**src/rtl/bgpu_pkg.sv**
```systemverilog
// Shared types for the GPU execution-unit stages.
// Holds the integer-unit opcode enum and constants used across stages.
package bgpu_pkg;

   // Only two-operand instructions reach the integer unit.
   localparam int unsigned IuOperands = 2;

   typedef enum logic [3:0] {
      IuAdd  = 4'd0,
      IuSub  = 4'd1,
      IuAnd  = 4'd2,
      IuOr   = 4'd3,
      IuXor  = 4'd4,
      IuSll  = 4'd5,
      IuSrl  = 4'd6,
      IuSra  = 4'd7,
      IuSltu = 4'd8,
      IuSlt  = 4'd9
   } iu_op_t;

endpackage

```
**src/rtl/integer_lane.sv**
```systemverilog
// Single-lane combinational integer ALU.
// Ports:
//   op_i  - operation
//   a_i   - operand A
//   b_i   - operand B (only its low log2(RegWidth) bits are the shift amount)
//   act_i - lane active; an inactive lane outputs zero
//   res_o - result, modulo 2^RegWidth
module integer_lane
   import bgpu_pkg::*;
#(
   parameter int unsigned RegWidth = 32
) (
   input  iu_op_t              op_i,
   input  logic [RegWidth-1:0] a_i,
   input  logic [RegWidth-1:0] b_i,
   input  logic                act_i,
   output logic [RegWidth-1:0] res_o
);

   localparam int unsigned ShWidth = $clog2(RegWidth);

   logic [ShWidth-1:0]  shamt;
   logic [RegWidth-1:0] res;

   assign shamt = b_i[ShWidth-1:0];

   always_comb begin
      res = '0;
      case (op_i)
         IuAdd:  res = a_i + b_i;
         IuSub:  res = a_i - b_i;
         IuAnd:  res = a_i & b_i;
         IuOr:   res = a_i | b_i;
         IuXor:  res = a_i ^ b_i;
         IuSll:  res = a_i << shamt;
         IuSrl:  res = a_i >> shamt;
         IuSra:  res = $signed(a_i) >>> shamt;
         IuSltu: res = {{(RegWidth-1){1'b0}}, (a_i < b_i)};
         IuSlt:  res = {{(RegWidth-1){1'b0}}, ($signed(a_i) < $signed(b_i))};
         // Undefined encodings yield zero.
         default: res = '0;
      endcase
   end

   assign res_o = act_i ? res : '0;

endmodule

```
**src/rtl/integer_unit.sv**
```systemverilog
// Two-stage pipelined integer execution unit for a warp of lanes.
// S1 captures the accepted instruction; S2 holds the computed result.
// Ports:
//   clk_i, rst_i            - clock, synchronous active-high reset
//   opc_valid_i/eu_ready_o  - accept handshake from the operand collector
//   opc_tag_i, opc_op_i, opc_act_mask_i, opc_dst_i, opc_operands_i - instruction
//   eu_valid_o/opc_ready_i  - result handshake towards writeback
//   eu_tag_o, eu_dst_o, eu_act_mask_o, eu_data_o - result
//   busy_o                  - an instruction is in flight
module integer_unit
   import bgpu_pkg::*;
#(
   parameter int unsigned NumTags         = 8,
   parameter int unsigned NumWarps        = 8,
   parameter int unsigned WarpWidth       = 4,
   parameter int unsigned RegIdxWidth     = 8,
   parameter int unsigned RegWidth        = 32,
   parameter int unsigned OperandsPerInst = 2,
   localparam int unsigned IidWidth       = $clog2(NumWarps) + $clog2(NumTags),
   localparam int unsigned RegDataWidth   = RegWidth * WarpWidth
) (
   input  logic                                      clk_i,
   input  logic                                      rst_i,
   input  logic                                      opc_valid_i,
   output logic                                      eu_ready_o,
   input  logic [IidWidth-1:0]                       opc_tag_i,
   input  iu_op_t                                    opc_op_i,
   input  logic [WarpWidth-1:0]                      opc_act_mask_i,
   input  logic [RegIdxWidth-1:0]                    opc_dst_i,
   input  logic [OperandsPerInst-1:0][RegDataWidth-1:0] opc_operands_i,
   output logic                                      eu_valid_o,
   input  logic                                      opc_ready_i,
   output logic [IidWidth-1:0]                       eu_tag_o,
   output logic [RegIdxWidth-1:0]                    eu_dst_o,
   output logic [WarpWidth-1:0]                      eu_act_mask_o,
   output logic [RegDataWidth-1:0]                   eu_data_o,
   output logic                                      busy_o
);

   if (OperandsPerInst != IuOperands) begin : gen_bad_operands
      $fatal(1, "integer_unit: OperandsPerInst must be 2");
   end

   // S1: captured instruction
   logic                    s1_valid_q, s1_valid_d;
   iu_op_t                  s1_op_q, s1_op_d;
   logic [IidWidth-1:0]     s1_tag_q, s1_tag_d;
   logic [RegIdxWidth-1:0]  s1_dst_q, s1_dst_d;
   logic [WarpWidth-1:0]    s1_mask_q, s1_mask_d;
   logic [RegDataWidth-1:0] s1_a_q, s1_a_d;
   logic [RegDataWidth-1:0] s1_b_q, s1_b_d;

   // S2: result
   logic                    s2_valid_q, s2_valid_d;
   logic [IidWidth-1:0]     s2_tag_q, s2_tag_d;
   logic [RegIdxWidth-1:0]  s2_dst_q, s2_dst_d;
   logic [WarpWidth-1:0]    s2_mask_q, s2_mask_d;
   logic [RegDataWidth-1:0] s2_data_q, s2_data_d;

   logic [RegDataWidth-1:0] alu_res;
   logic                    s2_free;
   logic                    s1_move;

   for (genvar g = 0; g < WarpWidth; g++) begin : gen_lane
      integer_lane #(
         .RegWidth (RegWidth)
      ) u_lane (
         .op_i  (s1_op_q),
         .a_i   (s1_a_q[g*RegWidth +: RegWidth]),
         .b_i   (s1_b_q[g*RegWidth +: RegWidth]),
         .act_i (s1_mask_q[g]),
         .res_o (alu_res[g*RegWidth +: RegWidth])
      );
   end

   // S2 can take a new entry if empty or its result leaves this cycle.
   assign s2_free    = !s2_valid_q || opc_ready_i;
   assign s1_move    = s1_valid_q && s2_free;
   assign eu_ready_o = !s1_valid_q || s1_move;

   always_comb begin
      s1_valid_d = s1_valid_q;
      s1_op_d    = s1_op_q;
      s1_tag_d   = s1_tag_q;
      s1_dst_d   = s1_dst_q;
      s1_mask_d  = s1_mask_q;
      s1_a_d     = s1_a_q;
      s1_b_d     = s1_b_q;
      s2_valid_d = s2_valid_q;
      s2_tag_d   = s2_tag_q;
      s2_dst_d   = s2_dst_q;
      s2_mask_d  = s2_mask_q;
      s2_data_d  = s2_data_q;

      if (eu_ready_o) begin
         s1_valid_d = opc_valid_i;
         if (opc_valid_i) begin
            s1_op_d   = opc_op_i;
            s1_tag_d  = opc_tag_i;
            s1_dst_d  = opc_dst_i;
            s1_mask_d = opc_act_mask_i;
            s1_a_d    = opc_operands_i[0];
            s1_b_d    = opc_operands_i[1];
         end
      end

      if (s2_free) begin
         s2_valid_d = s1_valid_q;
         if (s1_valid_q) begin
            s2_tag_d  = s1_tag_q;
            s2_dst_d  = s1_dst_q;
            s2_mask_d = s1_mask_q;
            s2_data_d = alu_res;
         end
      end
   end

   always_ff @(posedge clk_i) begin
      if (rst_i) begin
         s1_valid_q <= 1'b0;
         s2_valid_q <= 1'b0;
      end else begin
         s1_valid_q <= s1_valid_d;
         s2_valid_q <= s2_valid_d;
      end
   end

   // Payload is qualified by the valid bits, so it is not reset.
   always_ff @(posedge clk_i) begin
      s1_op_q   <= s1_op_d;
      s1_tag_q  <= s1_tag_d;
      s1_dst_q  <= s1_dst_d;
      s1_mask_q <= s1_mask_d;
      s1_a_q    <= s1_a_d;
      s1_b_q    <= s1_b_d;
      s2_tag_q  <= s2_tag_d;
      s2_dst_q  <= s2_dst_d;
      s2_mask_q <= s2_mask_d;
      s2_data_q <= s2_data_d;
   end

   assign eu_valid_o    = s2_valid_q;
   assign eu_tag_o      = s2_tag_q;
   assign eu_dst_o      = s2_dst_q;
   assign eu_act_mask_o = s2_mask_q;
   assign eu_data_o     = s2_data_q;
   assign busy_o        = s1_valid_q || s2_valid_q;

endmodule

```
**config.mk**
```make
export PLATFORM = ihp-sg13g2
export DESIGN_NAME = integer_unit
export DESIGN_NICKNAME = d
export VERILOG_FILES = /design/src/rtl/bgpu_pkg.sv /design/src/rtl/integer_lane.sv /design/src/rtl/integer_unit.sv
export SDC_FILE = /design/constraint.sdc
export NUM_CORES = 2
export LEC_CHECK = 0
export BUFFER_PORTS_ARGS = -buffer_cell sg13g2_buf_2
export CORE_ASPECT_RATIO = 0.75
export CORE_UTILIZATION = 57
export DETAILED_ROUTE_END_ITERATION = 7
export HOLD_SLACK_MARGIN = 0.1
export PLACE_DENSITY = 0.91
export SYNTH_ARGS = -nofsm -noshare
export SYNTH_HDL_FRONTEND = slang
export SYNTH_HIERARCHICAL = 1
export SYNTH_SLANG_ARGS = --single-unit
```
**constraint.sdc**
```tcl
create_clock -name clk_i -period 2.3 [get_ports clk_i]
set_input_delay 0.46 -clock clk_i [delete_from_list [all_inputs] [get_ports clk_i]]
set_output_delay 0.46 -clock clk_i [all_outputs]
set_load 0.02 [all_outputs]
```
==> impl_metrics.toml <==
[synthesis]
synth_xor_area_share_pct = 4.41
seq_area_frac_synth_pct = 23.0
muxShareOfSynthArea_pct = 17.2
synth_warnings = 7
yosys_register_bits = 426
synth_comb_area_leader = "simple AND/OR/NAND/NOR gates"
synthSimpleGateAreaFrac_pct = 23.5
avgSynthCellArea_um2 = 13.3
syn_inst = 6823
synth_compound_area_share_pct = 19.4
ys_types = 43
syn_area_um2 = 90800

[timing]
fin_crit_ns = 2.84
slew_violations = 0
hold_viol_final = 0
fin_ws_ns = -0.538
max_slew_margin_pct = 76.3
grt_setup_unrepaired = "true"
fin_skew_ns = 0.0258
finalCritPeriodShare_pct = 123
worstMarginPinSlew_ns = 0.595
drv_fanout = 0
setup_viol = 44
fmax_mhz = 352

[place]
place_congestion = 0.654
placedCellCount = 8075
dp_hpwl_mm = 220
io_buffers = 430

[route]
drt_wl_total_mm = 281
drtAntennaViolNets = 0
num_vias = 60300
wl_per_cell_um = 33.5
first_pass_iters = 5
vias_per_cell = 7.21
drtIter0Drc = 7406
drc = 0

[power]
power_density_nw_per_um2 = 317
clockPowerShare_pct = 20.1
power_switching_mw = 11.4
ir_drop_mv = 8.11
finalPower_mw = 32.8
seq_power_share_pct = 36.7
swShare_pct = 34.6
power_frac_comb_pct = 43.3
p_leak_nw = 4180
p_int_mw = 21.5

[critical_path]
end_kind = "flip-flop"
rr_startpoint = "s1_b_q[33]"
reg2reg_to = "eu_data_o[54]"
path_class = "flip-flop to flip-flop"
cp.arrival_ns = 3.02
cp_max_fo = 4
ff2ff_path_depth = 17
startpoint_type = "flip-flop"
cp.required_ns = 2.48
timing.reg2reg.setup_slack_ns = -0.54

[layout]
stdcell_count = 8370
diodes = 0
num-fill-cells = 7659
drive_above_1_share_pct = 13.8
nets = 8651
layout_commonest_cell = "buf_1"
regArea_um2 = 21000
final_cell_mix = "buf_1 (1127), mux2_1 (834), nor2_1 (701), buf_2 (656), o21ai_1 (632)"
multiInputGateArea_um2 = 59200
areaGrowthSynthToFinish_pct = 13.9

[clocking]
cts_hold_buffers = 0
clkLatencyLatePin_ns = 0.32
path_clk_slew_ns = 0.03
numClockSinks = 426
cts_tree = "built"
numCtsBuffers = 63
clock_path_buffers = 3
h-tree-depth = 3
root_buffer = "buf_16"

[global_route]
grt_max_degree = 9
use_metal3_pct = 28.8
grtUsageTotal_pct = 17.7
metal2_usage_pct = 39.6
grt_pass1_vias = 54400
antenna_found_initial = 2
gr-usage-metal4_pct = 3.00
grt_pass1_wl_mm = 396
grt_busiest_layer = "Metal2"
grt_overflow = 0

[status]
violations = "setup timing"
outcome = "finished, violations left"

[floorplanning]
dieArea_um2 = 189000
coreArea_um2 = 158000
die-width_um = 496
io_pins = 431
tap_cells = 0
start_util_pct = 57.3
rows = 91
die_y_um = 381

[run]
cap_violations = 0

[worst_hold_path]
hold_path.class = "primary input to flip-flop"
whs_path_depth = 2
min_from = "rst_i"
min_to = "eu_valid_o"
## metal layers
layer,share of wire [%],routed length [µm],vias up
Metal5,2.1,5800,-
Metal4,14,40700,642
Metal3,43,121000,5959
Metal2,40,114000,27200
Metal1,-,-,26500
## state kept, by name (all words and copies together) (netlist names)
signal         count
eu_data_o        128
s1_a_q           128
s1_b_q           128
eu_dst_o           8
s1_dst_q           8
eu_tag_o           6
s1_tag_q           6
eu_act_mask_o      4
s1_mask_q          4
s1_op_q            4
eu_valid_o         1
s1_valid_q         1
## worst max path at each step
stage                     start             end  depth (start not counted)
finish               s1_b_q[33]   eu_data_o[54]                         17
floorplan           s1_b_q[105]  eu_data_o[126]                         17
detailed placement   s1_a_q[32]   eu_data_o[54]                         16
CTS                  s1_a_q[33]   eu_data_o[54]                         16
global placement     s1_a_q[32]   eu_data_o[54]                         16
global route         s1_a_q[33]   eu_data_o[54]                         17
## worst max-delay path: stages (launching register included)
cell and delay, ns:
dfrbpq_1 0.19, a22oi_1 0.10, o21ai_1 0.13, buf_1 0.11
a221oi_1 0.09, buf_2 0.12, a221oi_1 0.14, buf_2 0.15
buf_8 0.09, a21oi_2 0.10, o21ai_1 0.22, and3_1 0.20
o21ai_1 0.16, and2_1 0.15, o21ai_1 0.16, a221oi_1 0.12
a221oi_1 0.29, mux2_1 0.18
## cells by family (layout without fill, tap and decap cells)
group / Yosys count / after routing
AO/OA/AOI/OAI: 1694 / 1694
XOR/XNOR: 276 / 276
buffers and inverters: 1041 / 2163
flip-flops: 426 / 426
multiplexers: 848 / 848
other: 1 / 426
AND/OR/NAND/NOR: 2537 / 2537
## through the flow
step	TNS, ns	cell area (µm²)	hold WS (ns)	util [%]	worst slack (ns)
floorplan	0	93900	0.281	-	0.0727
global placement	-0.221	96900	0.294	61.2	-0.0702
detailed placement	-3.02	96900	0.303	61.2	-0.291
CTS	-0.447	101000	0.176	63.7	-0.185
global route	-11.88	103000	0.175	65.3	-0.541
finish	-4.97	103000	0.276	65.3	-0.538
## cells in the mapped netlist
cell type,instances,area (µm²)
mux2_1,836,15200
nor2_1,720,5230
nand2_1,633,4590
o21ai_1,632,5730
a21oi_1,546,4950
buf_1,436,3160
dfrbpq_1,426,20900
a221oi_1,264,3830
nor2b_1,232,2100
inv_1,214,1160
nand2b_1,193,1750
and2_1,184,1670
xnor2_1,168,2440
nor3_1,152,1380
buf_2,141,1280
nand3_1,140,1270
a22oi_1,112,1220
xor2_1,108,1570
buf_8,105,2480
a21o_1,104,1320
buf_4,91,1320
or2_1,73,662
nand4_1,52,566
buf_16,42,1910
a21oi_2,32,464
and3_1,32,406
or3_1,28,356
nand3b_1,13,165
and4_1,12,174
inv_2,12,87.1
mux4_1,12,457
nor2_2,12,131
nand2_2,9,98.0
nor3_2,8,131
nor4_1,8,87.1
or2_2,8,87.1
or4_1,8,116
or4_2,8,131
a21o_2,4,58.1
and4_2,4,65.3
nand2b_2,4,58.1
nor4_2,4,87.1
tiehi,1,7.26
## layout make-up
type,instances,area share [%]
repair buffers,1871,15.3
inverters,226,1.22
tie cells,426,2.99
multi-input cells,5355,57.2
clock buffers,66,2.89
flip-flops and latches,426,20.3
## timing repair
action	CTS	global route
pin swaps	111	307
endpoints found under the hold margin	0	0
setup buffers	93	181
gates resized for setup	104	373
endpoints found under the setup margin	58	111
## power by group through the flow
stage	Sequential, mW	Clock (mW)	Combinational [mW]
5_1_grt	12.1	6.87	15.0
2_1_floorplan	11.9	0	9.42
6_report	12.0	6.59	14.2
3_5_place_dp	12.0	0	12.5
3_3_place_gp	11.9	0	12.0
4_1_cts	12.0	6.55	12.9
Power figures use the tool's default switching activity.
